### src/rtl/pht_scheduler_pkg.sv
// Shared types and default parameters for the PHT scheduler.
// Latency: n/a (types and constants only).
// Backpressure: n/a.
//
// Contents: scheduler state enum, resolve-queue entry struct, default
// parameter values and a small entry constructor.
package pht_sched_pkg;

    localparam int W_IND_DEF      = 4;
    localparam int DEPTH_DEF      = 4;
    localparam int STARVE_MAX_DEF = 3;

    typedef enum logic {
        RUN   = 1'b0,
        DRAIN = 1'b1
    } sched_state_e;

    // The entry index width follows W_IND_DEF, so the scheduler's W_IND
    // parameter is expected to stay at this package default.
    typedef struct packed {
        logic [W_IND_DEF-1:0] index;
        logic                 taken;
    } res_entry_t;

    function automatic res_entry_t mk_entry(input logic [W_IND_DEF-1:0] idx,
                                            input logic                 taken);
        res_entry_t e;
        e.index = idx;
        e.taken = taken;
        return e;
    endfunction

endpackage

### src/rtl/pht_scheduler_if.sv
// Bundle of fetch, execute, flush and PHT-command signals for the scheduler.
// Latency: n/a (wiring only).
// Backpressure: res_ready gates resolve pushes; pred_gnt acknowledges predicts.
//
// master: the surrounding pipeline and PHT (drives requests and PHT outputs).
// slave : pht_scheduler (drives grants, queue status and PHT commands).
interface pht_scheduler_if
    import pht_sched_pkg::*;
#(
    parameter int W_IND = W_IND_DEF,
    parameter int DEPTH = DEPTH_DEF
);
    logic                     en;
    logic                     pred_req;
    logic [W_IND-1:0]         pred_index;
    logic                     pred_gnt;
    logic                     pred_rsp_valid;
    logic                     pred_rsp_taken;
    logic                     res_valid;
    logic [W_IND-1:0]         res_index;
    logic                     res_taken;
    logic                     res_ready;
    logic                     flush;
    logic                     flush_done;
    logic [$clog2(DEPTH):0]   q_count;
    logic                     pht_en;
    logic                     pht_predict;
    logic                     pht_resolve;
    logic                     pht_incr;
    logic                     pht_decr;
    logic [W_IND-1:0]         pht_index;
    logic                     pht_pred_valid;
    logic                     pht_final_pred;

    modport master (
        output en, pred_req, pred_index, res_valid, res_index, res_taken, flush,
               pht_pred_valid, pht_final_pred,
        input  pred_gnt, pred_rsp_valid, pred_rsp_taken, res_ready, flush_done,
               q_count, pht_en, pht_predict, pht_resolve, pht_incr, pht_decr,
               pht_index
    );

    modport slave (
        input  en, pred_req, pred_index, res_valid, res_index, res_taken, flush,
               pht_pred_valid, pht_final_pred,
        output pred_gnt, pred_rsp_valid, pred_rsp_taken, res_ready, flush_done,
               q_count, pht_en, pht_predict, pht_resolve, pht_incr, pht_decr,
               pht_index
    );

endinterface

### src/rtl/pht_scheduler_resolve_queue.sv
// In-order resolve queue with per-slot valid/index taps for hazard compare.
// Latency: a pushed entry becomes visible at the head the cycle after the push.
// Backpressure: push ignored when full, pop ignored when empty.
//
// Ports: clk, rst (async active-high); push_i/push_dat_i; pop_i; head_o;
// full_o, empty_o, count_o; vld_o / idx_flat_o per physical slot.
module resolve_queue
    import pht_sched_pkg::*;
#(
    parameter int W_IND = W_IND_DEF,
    parameter int DEPTH = DEPTH_DEF
) (
    input  logic                       clk,
    input  logic                       rst,
    input  logic                       push_i,
    input  res_entry_t                 push_dat_i,
    input  logic                       pop_i,
    output res_entry_t                 head_o,
    output logic                       full_o,
    output logic                       empty_o,
    output logic [$clog2(DEPTH):0]     count_o,
    output logic [DEPTH-1:0]           vld_o,
    output logic [DEPTH*W_IND-1:0]     idx_flat_o
);
    localparam int AW = $clog2(DEPTH);
    localparam int CW = AW + 1;

    res_entry_t        mem_q [DEPTH];
    logic [AW-1:0]     wr_ptr_q, rd_ptr_q;
    logic [CW-1:0]     count_q, count_d;
    logic              push_ok, pop_ok;

    assign full_o  = (count_q == CW'(DEPTH));
    assign empty_o = (count_q == '0);
    assign count_o = count_q;
    assign head_o  = mem_q[rd_ptr_q];

    assign push_ok = push_i && !full_o;
    assign pop_ok  = pop_i && !empty_o;

    always_comb begin
        count_d = count_q;
        case ({push_ok, pop_ok})
            2'b10:   count_d = count_q + 1'b1;
            2'b01:   count_d = count_q - 1'b1;
            default: count_d = count_q;
        endcase
    end

    // Pointers are AW bits wide, so they wrap modulo DEPTH on their own.
    always_ff @(posedge clk or posedge rst) begin
        if (rst) begin
            wr_ptr_q <= '0;
            rd_ptr_q <= '0;
            count_q  <= '0;
        end else begin
            if (push_ok) wr_ptr_q <= wr_ptr_q + 1'b1;
            if (pop_ok)  rd_ptr_q <= rd_ptr_q + 1'b1;
            count_q <= count_d;
        end
    end

    always_ff @(posedge clk) begin
        if (push_ok) mem_q[wr_ptr_q] <= push_dat_i;
    end

    // A slot is live when its distance from the read pointer is below count.
    always_comb begin
        vld_o      = '0;
        idx_flat_o = '0;
        for (int i = 0; i < DEPTH; i++) begin
            vld_o[i] = {1'b0, AW'(AW'(i) - rd_ptr_q)} < count_q;
            idx_flat_o[i*W_IND +: W_IND] = mem_q[i].index;
        end
    end

endmodule

### src/rtl/pht_scheduler.sv
// Single-port PHT sequencer: arbitrates predicts vs queued resolves, drains on flush.
// Latency: predict/resolve issue combinationally in the request cycle; responses next cycle.
// Backpressure: res_ready drops when the queue is full; pred_gnt withheld on hazard/starve/drain.
//
// Ports: clk, rst (async active-high); bus (pht_scheduler_if.slave) carrying
// fetch predicts, execute resolves, flush handshake, queue count and PHT commands.
module pht_scheduler
    import pht_sched_pkg::*;
#(
    parameter int W_IND      = W_IND_DEF,
    parameter int DEPTH      = DEPTH_DEF,
    parameter int STARVE_MAX = STARVE_MAX_DEF
) (
    input  logic             clk,
    input  logic             rst,
    pht_scheduler_if.slave   bus
);
    localparam int SW = (STARVE_MAX < 2) ? 1 : $clog2(STARVE_MAX + 1);

    sched_state_e              state_q, state_d;
    logic [SW-1:0]             starve_q, starve_d;

    res_entry_t                q_head;
    logic                      q_full, q_empty, q_push;
    logic [$clog2(DEPTH):0]    q_count;
    logic [DEPTH-1:0]          q_vld;
    logic [DEPTH*W_IND-1:0]    q_idx_flat;

    logic                      active, hazard, do_pred, do_res, flush_done;

    assign bus.res_ready = !q_full && !rst;
    assign q_push        = bus.res_valid && bus.res_ready;

    resolve_queue #(
        .W_IND (W_IND),
        .DEPTH (DEPTH)
    ) u_queue (
        .clk        (clk),
        .rst        (rst),
        .push_i     (q_push),
        .push_dat_i (mk_entry(bus.res_index, bus.res_taken)),
        .pop_i      (do_res),
        .head_o     (q_head),
        .full_o     (q_full),
        .empty_o    (q_empty),
        .count_o    (q_count),
        .vld_o      (q_vld),
        .idx_flat_o (q_idx_flat)
    );

    // Compares against registered queue contents only, so an entry pushed
    // this cycle cannot block the predict until the following cycle.
    always_comb begin
        hazard = 1'b0;
        for (int i = 0; i < DEPTH; i++) begin
            if (q_vld[i] && (q_idx_flat[i*W_IND +: W_IND] == bus.pred_index))
                hazard = 1'b1;
        end
        hazard = hazard && bus.pred_req;
    end

    // rst gates issue directly so commands drop the instant reset asserts.
    assign active = bus.en && !rst;

    always_comb begin
        state_d    = state_q;
        starve_d   = starve_q;
        do_pred    = 1'b0;
        do_res     = 1'b0;
        flush_done = 1'b0;

        case (state_q)
            RUN: begin
                if (active) begin
                    if (!q_empty && (q_full || (starve_q == SW'(STARVE_MAX)) || hazard))
                        do_res = 1'b1;
                    else if (bus.pred_req)
                        do_pred = 1'b1;
                    else if (!q_empty)
                        do_res = 1'b1;
                end
                if (bus.flush) state_d = DRAIN;
            end
            DRAIN: begin
                do_res = active && !q_empty;
                if (q_empty) begin
                    flush_done = 1'b1;
                    state_d    = RUN;
                end
            end
            default: state_d = RUN;
        endcase

        if (active) begin
            if (q_empty || do_res)
                starve_d = '0;
            else if (do_pred && (starve_q != SW'(STARVE_MAX)))
                starve_d = starve_q + 1'b1;
        end
    end

    always_ff @(posedge clk or posedge rst) begin
        if (rst) begin
            state_q  <= RUN;
            starve_q <= '0;
        end else begin
            state_q  <= state_d;
            starve_q <= starve_d;
        end
    end

    assign bus.pred_gnt       = do_pred;
    assign bus.flush_done     = flush_done;
    assign bus.q_count        = q_count;
    assign bus.pht_en         = do_pred || do_res;
    assign bus.pht_predict    = do_pred;
    assign bus.pht_resolve    = do_res;
    assign bus.pht_incr       = do_res && q_head.taken;
    assign bus.pht_decr       = do_res && !q_head.taken;
    assign bus.pht_index      = do_pred ? bus.pred_index :
                                do_res  ? q_head.index   : '0;
    assign bus.pred_rsp_valid = bus.pht_pred_valid;
    assign bus.pred_rsp_taken = bus.pht_final_pred;

endmodule

### src/flat_wrapper.sv
// flat-port wrapper written by rule: the top's interface ports become plain ports
module pht_scheduler_flat import pht_sched_pkg::*;
#(
    parameter int W_IND      = W_IND_DEF,
    parameter int DEPTH      = DEPTH_DEF,
    parameter int STARVE_MAX = STARVE_MAX_DEF
)
  (clk, rst, bus_en, bus_pred_req, bus_pred_index, bus_res_valid, bus_res_index, bus_res_taken, bus_flush, bus_pht_pred_valid, bus_pht_final_pred, bus_pred_gnt, bus_pred_rsp_valid, bus_pred_rsp_taken, bus_res_ready, bus_flush_done, bus_q_count, bus_pht_en, bus_pht_predict, bus_pht_resolve, bus_pht_incr, bus_pht_decr, bus_pht_index);
  pht_scheduler_if #(.W_IND(W_IND), .DEPTH(DEPTH)) bus_i ();
  input  logic clk;
  input  logic rst;
  input wire logic [$bits(bus_i.en)-1:0] bus_en;
  input wire logic [$bits(bus_i.pred_req)-1:0] bus_pred_req;
  input wire logic [$bits(bus_i.pred_index)-1:0] bus_pred_index;
  input wire logic [$bits(bus_i.res_valid)-1:0] bus_res_valid;
  input wire logic [$bits(bus_i.res_index)-1:0] bus_res_index;
  input wire logic [$bits(bus_i.res_taken)-1:0] bus_res_taken;
  input wire logic [$bits(bus_i.flush)-1:0] bus_flush;
  input wire logic [$bits(bus_i.pht_pred_valid)-1:0] bus_pht_pred_valid;
  input wire logic [$bits(bus_i.pht_final_pred)-1:0] bus_pht_final_pred;
  output wire logic [$bits(bus_i.pred_gnt)-1:0] bus_pred_gnt;
  output wire logic [$bits(bus_i.pred_rsp_valid)-1:0] bus_pred_rsp_valid;
  output wire logic [$bits(bus_i.pred_rsp_taken)-1:0] bus_pred_rsp_taken;
  output wire logic [$bits(bus_i.res_ready)-1:0] bus_res_ready;
  output wire logic [$bits(bus_i.flush_done)-1:0] bus_flush_done;
  output wire logic [$bits(bus_i.q_count)-1:0] bus_q_count;
  output wire logic [$bits(bus_i.pht_en)-1:0] bus_pht_en;
  output wire logic [$bits(bus_i.pht_predict)-1:0] bus_pht_predict;
  output wire logic [$bits(bus_i.pht_resolve)-1:0] bus_pht_resolve;
  output wire logic [$bits(bus_i.pht_incr)-1:0] bus_pht_incr;
  output wire logic [$bits(bus_i.pht_decr)-1:0] bus_pht_decr;
  output wire logic [$bits(bus_i.pht_index)-1:0] bus_pht_index;
  assign bus_i.en = bus_en;
  assign bus_i.pred_req = bus_pred_req;
  assign bus_i.pred_index = bus_pred_index;
  assign bus_i.res_valid = bus_res_valid;
  assign bus_i.res_index = bus_res_index;
  assign bus_i.res_taken = bus_res_taken;
  assign bus_i.flush = bus_flush;
  assign bus_i.pht_pred_valid = bus_pht_pred_valid;
  assign bus_i.pht_final_pred = bus_pht_final_pred;
  assign bus_pred_gnt = bus_i.pred_gnt;
  assign bus_pred_rsp_valid = bus_i.pred_rsp_valid;
  assign bus_pred_rsp_taken = bus_i.pred_rsp_taken;
  assign bus_res_ready = bus_i.res_ready;
  assign bus_flush_done = bus_i.flush_done;
  assign bus_q_count = bus_i.q_count;
  assign bus_pht_en = bus_i.pht_en;
  assign bus_pht_predict = bus_i.pht_predict;
  assign bus_pht_resolve = bus_i.pht_resolve;
  assign bus_pht_incr = bus_i.pht_incr;
  assign bus_pht_decr = bus_i.pht_decr;
  assign bus_pht_index = bus_i.pht_index;
  pht_scheduler #(.W_IND(W_IND), .DEPTH(DEPTH), .STARVE_MAX(STARVE_MAX)) u_core (.clk(clk), .rst(rst), .bus(bus_i));
endmodule
### config.mk
export PLATFORM = asap7
export DESIGN_NAME = pht_scheduler_flat
export DESIGN_NICKNAME = d
export VERILOG_FILES = /design/src/rtl/pht_scheduler_pkg.sv /design/src/rtl/pht_scheduler_if.sv /design/src/rtl/pht_scheduler_resolve_queue.sv /design/src/rtl/pht_scheduler.sv /design/src/flat_wrapper.sv
export SDC_FILE = /design/constraint.sdc
export NUM_CORES = 1
export LEC_CHECK = 0
export BUFFER_PORTS_ARGS = -buffer_cell BUFx2_ASAP7_75t_R
export CAP_MARGIN = 20
export CORE_MARGIN = 1.5
export CORE_UTILIZATION = 51
export CORNER = BC
export DETAILED_ROUTE_END_ITERATION = 12
export PLACE_DENSITY = 0.75
export SYNTH_ARGS = -nofsm -noshare
export SYNTH_HDL_FRONTEND = slang
export SYNTH_SLANG_ARGS = --single-unit
### constraint.sdc
# times in ps, capacitances in fF
create_clock -name clk -period 240 [get_ports clk]
set_clock_uncertainty 20 [all_clocks]
set_input_delay 12 -clock clk [delete_from_list [all_inputs] [get_ports clk]]
set_output_delay 12 -clock clk [all_outputs]
set_load 5 [all_outputs]
==> results_tabular.tex, run 1 <==
\begin{tabular}{lr}
\hline
Metric & Value \\
\hline
\multicolumn{2}{l}{\textbf{Cells and area}} \\
Synthesis-to-finish area growth & 38.9\% \\
Number of inserted filler cells in the final layout & 271 \\
N\_diodes & 0 \\
Highest-count cells in the layout ignoring fill and taps & BUFx2\_ASAP7\_75t\_R, BUFx3\_ASAP7\_75t\_R, AO21x1\_ASAP7\_75t\_R \\
Most common cell after layout, fill and taps aside & BUFx2\_ASAP7\_75t\_R \\
Final \#Nets & 330 \\
Share of final-layout standard cells stronger than drive strength 1 & 54.8\% \\
\multicolumn{2}{l}{\textbf{Setup path}} \\
Critical path required time & 208 ps \\
Depth of the worst register-to-register path & 9 \\
Endpoint of the worst-slack reg-to-reg timing path & u\_core.u\_queue.count\_o[1]\$\_DFFE\_PP0P\_ \\
Worst reg2reg setup slack & -24 ps \\
CP Launch Type & register \\
R2r startpoint & u\_core.u\_queue.mem\_q[2][1]\$\_DFFE\_PP\_ \\
Capturing element type of the critical path & output port \\
Largest fanout on the critical path & 6 \\
Data arrival time at the worst-slack endpoint & 254 ps \\
Setup CP Type & register to output port \\
\multicolumn{2}{l}{\textbf{Worst hold path}} \\
Min-Delay Path Depth & 5 \\
Path type of the worst min-delay path & primary input to register \\
Worst hold start & bus\_res\_valid \\
Hold-critical path endpoint & u\_core.u\_queue.wr\_ptr\_q[1]\$\_DFFE\_PP0P\_ \\
\multicolumn{2}{l}{\textbf{Floorplanning}} \\
Number of placement rows & 26 \\
Chip height & 10.4 um \\
Overall die area & 107 sq um \\
Count of pins on the block boundary & 34 \\
Width of the die & 10.4 um \\
Effective utilization at floorplan & 53.7\% \\
Placeable Area & 51.6 sq um \\
\multicolumn{2}{l}{\textbf{Pwr}} \\
Fraction of power consumed by sequential logic & 28.0\% \\
Max rail drop VDD & 0.00787 V \\
Net switching share of the total power & 36.3\% \\
Total power & 1530 uW \\
Leakage dissipation & 0.0251 uW \\
Power per unit of standard cell area & 39700 nW/um\^{}2 \\
Internal power & 973 uW \\
Relative contribution of combinational cells to total power & 65.2\% \\
Portion of total power attributed to the clock network & 6.7\% \\
Switch Pwr & 554 uW \\
\multicolumn{2}{l}{\textbf{STA}} \\
Total of endpoints with negative setup slack in the final report & 13 \\
Relative slew slack & 88.6\% \\
Slew at the pin closest to its max-slew limit & 36.5 ps \\
Timing-limited maximum frequency & 3490 MHz \\
Worst setup margin & -46.1 ps \\
Post-Route Setup TNS & -427 ps \\
Hold violation total from the final report & 0 \\
Time the worst path needs with I/O delays and setup & 286 ps \\
Number of max-slew violations in the final report & 0 \\
Unrepaired setup endpoints after global routing & true \\
Final cycle utilization of the critical path & 119\% \\
\multicolumn{2}{l}{\textbf{Synthesis}} \\
Ys Warns & 1 \\
Post-synthesis average cell area & 0.132 sq um \\
Instance count of the mapped netlist & 209 \\
Count of different cell masters after synthesis & 32 \\
Syn Std Cell Area & 27.7 sq um \\
FF+latch count, synth & 30 \\
Fraction of the yosys area taken by sequential cells & 34.8\% \\
\multicolumn{2}{l}{\textbf{GRT}} \\
Overall track demand over capacity in global routing & 7.12\% \\
Largest net degree at the start of global routing & 11 \\
Via count of the first global-routing pass & 2122 \\
Remaining global-route overflow & 0 \\
First-pass GRT wire length & 999 um \\
\multicolumn{2}{l}{\textbf{Run status}} \\
Outcome & finished, violations left \\
Violated checks & negative setup slack \\
\multicolumn{2}{l}{\textbf{Clocking}} \\
Max Buffers Root-to-Sink & 2 \\
Cts bufs inserted & 5 \\
Clock tree from TritonCTS & built \\
CTS sink count & 30 \\
CTS clock-pin slew for the worst setup and hold paths & 21 ps \\
Maximum level of the CTS H-tree & 2 \\
Root Buffer & BUFx2\_ASAP7\_75t\_R \\
Clock Latency Late Sink & 36 ps \\
\multicolumn{2}{l}{\textbf{Route}} \\
Post-route DRC & 0 \\
Detail-routed net length per standard cell & 1.67 um \\
Via total after detailed routing & 2242 \\
Post-detailed-routing wire length & 611 um \\
Antenna Nets Post-Route & 0 \\
Count of routing violations after the opening detailed-route iteration & 35 \\
Vias per inst & 6.13 \\
Detailed Routing Iterations Pass 1 & 5 \\
\multicolumn{2}{l}{\textbf{Job}} \\
Reported max-cap violation count & 0 \\
\multicolumn{2}{l}{\textbf{Place}} \\
Detailed Place HPWL & 436 um \\
Count of buffers inserted at the top-level ports & 29 \\
GP Congestion & 0.530 \\
\hline
\end{tabular}
## worst max-delay path by stage
stage                                                start          endpoint  slack (ps)  depth (start not counted)
CTS                 u_core.u_queue.rd_ptr_q[0]$_DFFE_PP0P_  bus_pht_index[2]         -45                          8
global placement      u_core.u_queue.mem_q[1][3]$_DFFE_PP_  bus_pht_index[2]         -13                          8
finish                u_core.u_queue.mem_q[2][1]$_DFFE_PP_  bus_pht_index[2]         -46                          8
global route        u_core.u_queue.rd_ptr_q[0]$_DFFE_PP0P_  bus_pht_index[2]         -51                          8
detailed placement  u_core.u_queue.rd_ptr_q[0]$_DFFE_PP0P_  bus_pht_index[2]         -15                          8
floorplan             u_core.u_queue.mem_q[2][1]$_DFFE_PP_  bus_pht_index[0]          -2                          8
## routing by layer
metal  vias to the layer above  GRT usage (%)  routed length (um)
M3                         146           15.1                 315
M6                           0         0.0589                   0
M2                        1192           15.2                 216
M4                          19           2.11                  61
M1                         883              -                   -
M5                           2           1.80                  18
M7                           -              0                   0
## power groups by stage
| stage | sequential (uW) | clock, uW | combinational (uW) |
|---|---|---|---|
| 2_1_floorplan | 443 | 0 | 692 |
| 3_3_place_gp | 434 | 0 | 906 |
| 3_5_place_dp | 437 | 0 | 911 |
| 4_1_cts | 428 | 103 | 984 |
| 5_1_grt | 436 | 109 | 1030 |
| 6_report | 428 | 103 | 996 |
## synth_stat cells
| cell type | number | area share [%] |
|---|---|---|
| AO21x1_ASAP7_75t_R | 31 | 9.8 |
| NOR2x1_ASAP7_75t_R | 23 | 7.3 |
| XNOR2x2_ASAP7_75t_R | 21 | 12 |
| DFFHQNx1_ASAP7_75t_R | 20 | 21 |
| INVx1_ASAP7_75t_R | 16 | 2.5 |
| AND2x2_ASAP7_75t_R | 11 | 3.5 |
| DFFASRHQNx1_ASAP7_75t_R | 10 | 14 |
| NAND2x1_ASAP7_75t_R | 9 | 2.8 |
| BUFx2_ASAP7_75t_R | 8 | 2.1 |
| OR2x2_ASAP7_75t_R | 8 | 2.5 |
| OAI21x1_ASAP7_75t_R | 6 | 2.5 |
| AND3x1_ASAP7_75t_R | 5 | 1.6 |
| OA211x2_ASAP7_75t_R | 5 | 2.1 |
| AO22x2_ASAP7_75t_R | 4 | 2.1 |
| BUFx6f_ASAP7_75t_R | 4 | 2.1 |
| OA21x2_ASAP7_75t_R | 4 | 1.5 |
| OR4x1_ASAP7_75t_R | 4 | 1.5 |
| OR3x1_ASAP7_75t_R | 3 | 0.95 |
| XNOR2x1_ASAP7_75t_R | 3 | 1.9 |
| MAJx2_ASAP7_75t_R | 2 | 0.95 |
| AND3x2_ASAP7_75t_R | 1 | 0.37 |
| AND4x1_ASAP7_75t_R | 1 | 0.37 |
| AO33x2_ASAP7_75t_R | 1 | 0.53 |
| AOI211x1_ASAP7_75t_R | 1 | 0.63 |
| AOI21x1_ASAP7_75t_R | 1 | 0.42 |
| BUFx3_ASAP7_75t_R | 1 | 0.32 |
| INVx5_ASAP7_75t_R | 1 | 0.37 |
| OA22x2_ASAP7_75t_R | 1 | 0.53 |
| OA31x2_ASAP7_75t_R | 1 | 0.79 |
| OAI22x1_ASAP7_75t_R | 1 | 0.53 |
| OR3x2_ASAP7_75t_R | 1 | 0.37 |
| TIEHIx1_ASAP7_75t_R | 1 | 0.16 |
## sequential cells by signal (all words and copies together), names as in the netlist
register	cells
u_core.u_queue.mem_q	20
u_core.u_queue.count_o	3
u_core.starve_q	2
u_core.u_queue.rd_ptr_q	2
u_core.u_queue.wr_ptr_q	2
u_core.state_q	1
## metrics by stage
stage	hold WS (ps)	cells	setup slack (ps)	util (%)	cell area, sq um
5_1_grt	2.56	366	-51.0	74.6	38.5
6_report	4.03	366	-46.1	74.6	38.5
3_5_place_dp	2.75	323	-14.5	66.1	34.1
4_1_cts	0.798	365	-45.2	73.7	38.0
3_3_place_gp	3.16	323	-13.5	66.1	34.1
2_1_floorplan	-7.90	218	-2.09	-	28.3
## critical path: stages (launching register included)
cell and delay, ps:
DFFHQNx1_ASAP7_75t_R 43, XNOR2x2_ASAP7_75t_R 26, OR4x1_ASAP7_75t_R 26, AO21x1_ASAP7_75t_R 16, OA31x2_ASAP7_75t_R 20, AO33x2_ASAP7_75t_R 28
AND4x2_ASAP7_75t_R 19, AO22x2_ASAP7_75t_R 23, BUFx6f_ASAP7_75t_R 14
## layout make-up
class	instances	area (sq um)	area share, %
clock inverters	1	0.0437	0.114
flip-flops and latches	30	9.62	25.0
multi-input cells	149	16.5	42.9
tie cells	10	0.437	1.14
clock buffers	7	0.510	1.33
inverters	17	0.831	2.16
repair buffers	100	8.98	23.4
well taps	52	1.52	3.94
## cell families (layout without fill, tap and decap cells)
logic type | Yosys count | after routing | synth area share [%]
DFF | 30 | 30 | 34.8
other | 1 | 10 | 0.158
adders and majority gates | 2 | 2 | 0.948
xor gates and xnor gates | 24 | 24 | 14.1
AOI/OAI and AO/OA | 56 | 56 | 21.4
buffers and inverters | 30 | 125 | 7.42
and+or+nand+nor | 66 | 67 | 21.2
## repair_timing
action	CTS	global route
pin swaps	12	4
gates cloned	1	0
resized for setup	30	12
hold buffers	29	0
endpoints found under the setup margin	12	18
hold endpoints to repair	37	0
setup buffers	4	2
(Power assumes the default switching activity.)
==> run 2, diff against run 1 <==
--- a/config.mk
+++ b/config.mk
@@ -7,11 +7,13 @@
 export LEC_CHECK = 0
 export BUFFER_PORTS_ARGS = -buffer_cell BUFx2_ASAP7_75t_R
 export CAP_MARGIN = 20
+export CELL_PAD_IN_SITES_DETAIL_PLACEMENT = 2
+export CELL_PAD_IN_SITES_GLOBAL_PLACEMENT = 2
 export CORE_MARGIN = 1.5
-export CORE_UTILIZATION = 51
+export CORE_UTILIZATION = 34
 export CORNER = BC
 export DETAILED_ROUTE_END_ITERATION = 12
-export PLACE_DENSITY = 0.75
+export PLACE_DENSITY = 0.76
 export SYNTH_ARGS = -nofsm -noshare
 export SYNTH_HDL_FRONTEND = slang
 export SYNTH_SLANG_ARGS = --single-unit
==> run 2 against run 1 <==
  * The run still ends with negative setup slack unresolved
  * Non-clock buffer count grew 6
  * Cell count grew 4.9%
  * Register-to-register slack lost 3 ps
  * Count of clock-buffer cells in the layout is the same
  * Fmax shrank 3.2%
  * Setup slack lost 9.5 ps
  * Power grew 7.6%
  * Global-route usage shrank 0.53 points
==> results_tabular.tex, run 2 (synthesis gave the netlist of run 1 again) <==
\begin{tabular}{lr}
\hline
Metric & Value \\
\hline
\multicolumn{2}{l}{\textbf{GRT}} \\
Global routing usage on M2 & 13.7\% \\
Via count of the first global-routing pass & 2299 \\
Remaining global-route overflow & 0 \\
First-pass GRT wire length & 1210 um \\
M3 track utilization from global routing & 14.6\% \\
Largest net degree at the start of global routing & 15 \\
Most Crowded Layer GR & M3 \\
Overall track demand over capacity in global routing & 6.59\% \\
M4 track demand over resource & 1.68\% \\
\multicolumn{2}{l}{\textbf{Place}} \\
Count of buffers inserted at the top-level ports & 29 \\
Worst setup timing slack at the placement stage & -21.6 ps \\
Post-detailed-placement cell area & 34.6 sq um \\
Detailed Place HPWL & 532 um \\
GP Congestion & 0.541 \\
\multicolumn{2}{l}{\textbf{Setup path}} \\
Critical path required time & 208 ps \\
R2r startpoint & u\_core.u\_queue.mem\_q[2][2]\$\_DFFE\_PP\_ \\
Depth of the worst register-to-register path & 9 \\
Data arrival time at the worst-slack endpoint & 264 ps \\
Largest fanout on the critical path & 6 \\
Setup CP Type & register to output port \\
Capturing element type of the critical path & output port \\
CP Launch Type & register \\
Worst reg2reg setup slack & -26 ps \\
Endpoint of the worst-slack reg-to-reg timing path & u\_core.u\_queue.count\_o[1]\$\_DFFE\_PP0P\_ \\
\multicolumn{2}{l}{\textbf{Route}} \\
Detailed Routing Iterations Pass 1 & 3 \\
Post-detailed-routing wire length & 800 um \\
Via total after detailed routing & 2289 \\
Antenna Nets Post-Route & 0 \\
Count of routing violations after the opening detailed-route iteration & 45 \\
Post-route DRC & 0 \\
Detail-routed net length per standard cell & 2.08 um \\
Vias per inst & 5.96 \\
\multicolumn{2}{l}{\textbf{Floorplanning}} \\
Count of pins on the block boundary & 34 \\
Placeable Area & 77.4 sq um \\
Number of placement rows & 32 \\
Width of the die & 12.0 um \\
Overall die area & 145 sq um \\
Chip height & 12.0 um \\
Effective utilization at floorplan & 35.7\% \\
\multicolumn{2}{l}{\textbf{Pwr}} \\
Leakage dissipation & 0.0265 uW \\
Total power & 1640 uW \\
Power per unit of standard cell area & 41000 nW/um\^{}2 \\
Max rail drop VDD & 0.00689 V \\
\multicolumn{2}{l}{\textbf{Worst hold path}} \\
Path type of the worst min-delay path & primary input to output port \\
Hold-critical path endpoint & bus\_pred\_rsp\_taken \\
Min-Delay Path Depth & 0 \\
Worst hold start & bus\_pht\_final\_pred \\
\multicolumn{2}{l}{\textbf{Job}} \\
Reported max-cap violation count & 0 \\
\multicolumn{2}{l}{\textbf{Clocking}} \\
Root Buffer & BUFx2\_ASAP7\_75t\_R \\
CTS sink count & 30 \\
CTS clock-pin slew for the worst setup and hold paths & 26 ps \\
Maximum level of the CTS H-tree & 2 \\
Max Buffers Root-to-Sink & 2 \\
Cts bufs inserted & 5 \\
Clock Latency Late Sink & 38 ps \\
Clock tree from TritonCTS & built \\
\multicolumn{2}{l}{\textbf{Cells and area}} \\
Share of final-layout standard cells stronger than drive strength 1 & 56.3\% \\
Final \#Nets & 336 \\
Finished Cell Area & 40.1 sq um \\
Synthesis-to-finish area growth & 44.8\% \\
Largest register by flop count & u\_core.u\_queue.mem\_q \\
N\_diodes & 0 \\
Highest-count cells in the layout ignoring fill and taps & BUFx2\_ASAP7\_75t\_R, BUFx3\_ASAP7\_75t\_R, AO21x1\_ASAP7\_75t\_R \\
Flip-flop count of the largest register, all copies and words added & 20 \\
Most common cell after layout, fill and taps aside & BUFx2\_ASAP7\_75t\_R \\
Finished Core Util & 51.8\% \\
\multicolumn{2}{l}{\textbf{STA}} \\
Unrepaired setup endpoints after global routing & true \\
Worst setup margin & -55.7 ps \\
Relative slew slack & 87.1\% \\
Time the worst path needs with I/O delays and setup & 296 ps \\
Hold violation total from the final report & 0 \\
Total of endpoints with negative setup slack in the final report & 15 \\
Final cycle utilization of the critical path & 123\% \\
Slew at the pin closest to its max-slew limit & 41.2 ps \\
Hold slack & 4.14 ps \\
Timing-limited maximum frequency & 3380 MHz \\
Number of max-slew violations in the final report & 0 \\
\multicolumn{2}{l}{\textbf{Run status}} \\
Outcome & finished, violations left \\
Violated checks & negative setup slack \\
\hline
\end{tabular}
-- run 2: per-stage QoR --
stage          TNS (ps)  cells
2_1_floorplan     -10.3    218
3_3_place_gp       -131    337
3_5_place_dp       -168    337
4_1_cts            -492    380
5_1_grt            -659    384
6_report           -568    384
-- run 2: what timing repair did --
action | 4_1_cts | 5_1_grt
hold endpoints to repair | 37 | 1
setup buffers | 7 | 5
setup endpoints to repair | 15 | 22
resized for setup | 37 | 9
hold buffers | 27 | 1
pin swaps | 12 | 10
cloned | 1 | 0
-- run 2: power by group --
group / internal [uW] / switching (uW) / total, uW
logic: 604 / 434 / 1040
registers: 348 / 86.7 / 435
clock network: 95.5 / 75.5 / 171
-- run 2: worst max path at each step --
stage,start,endpoint,cells past startpoint
finish,u_core.u_queue.rd_ptr_q[0]$_DFFE_PP0P_,bus_pht_index[3],8
global route,u_core.u_queue.rd_ptr_q[0]$_DFFE_PP0P_,bus_pht_index[0],8
CTS,u_core.u_queue.mem_q[2][1]$_DFFE_PP_,bus_pht_index[3],8
detailed placement,u_core.u_queue.rd_ptr_q[0]$_DFFE_PP0P_,bus_pht_index[3],8
global placement,u_core.u_queue.rd_ptr_q[0]$_DFFE_PP0P_,bus_pht_index[2],8
floorplan,u_core.u_queue.mem_q[2][1]$_DFFE_PP_,bus_pht_index[0],8
-- run 2: routing by layer --
metal	wire [um]	part of all wire [%]	vias to the layer above
M1	-	-	896
M2	316	40	1276
M3	422	53	91
M4	36	4.5	26
M5	24	3.0	0
M6	0	0	0
M7	0	0	-
-- run 2: worst max-delay path, cell delays in order, from the launching register on --
cell,delay [ps]
DFFASRHQNx1_ASAP7_75t_R,57
OR2x2_ASAP7_75t_R,24
MAJx2_ASAP7_75t_R,18
AO21x1_ASAP7_75t_R,13
AND2x2_ASAP7_75t_R,16
AO33x2_ASAP7_75t_R,23
AND4x2_ASAP7_75t_R,35
AO22x2_ASAP7_75t_R,21
BUFx6f_ASAP7_75t_R,14
-- run 2: cell type report --
type	instances	area, sq um
fillers	535	37.4
multi-input cells	149	16.7
repair buffers	106	9.64
flip-flops and latches	30	9.62
well taps	64	1.87
clock buffers	7	0.919
inverters	17	0.831
tie cells	10	0.437
clock inverters	1	0.0729
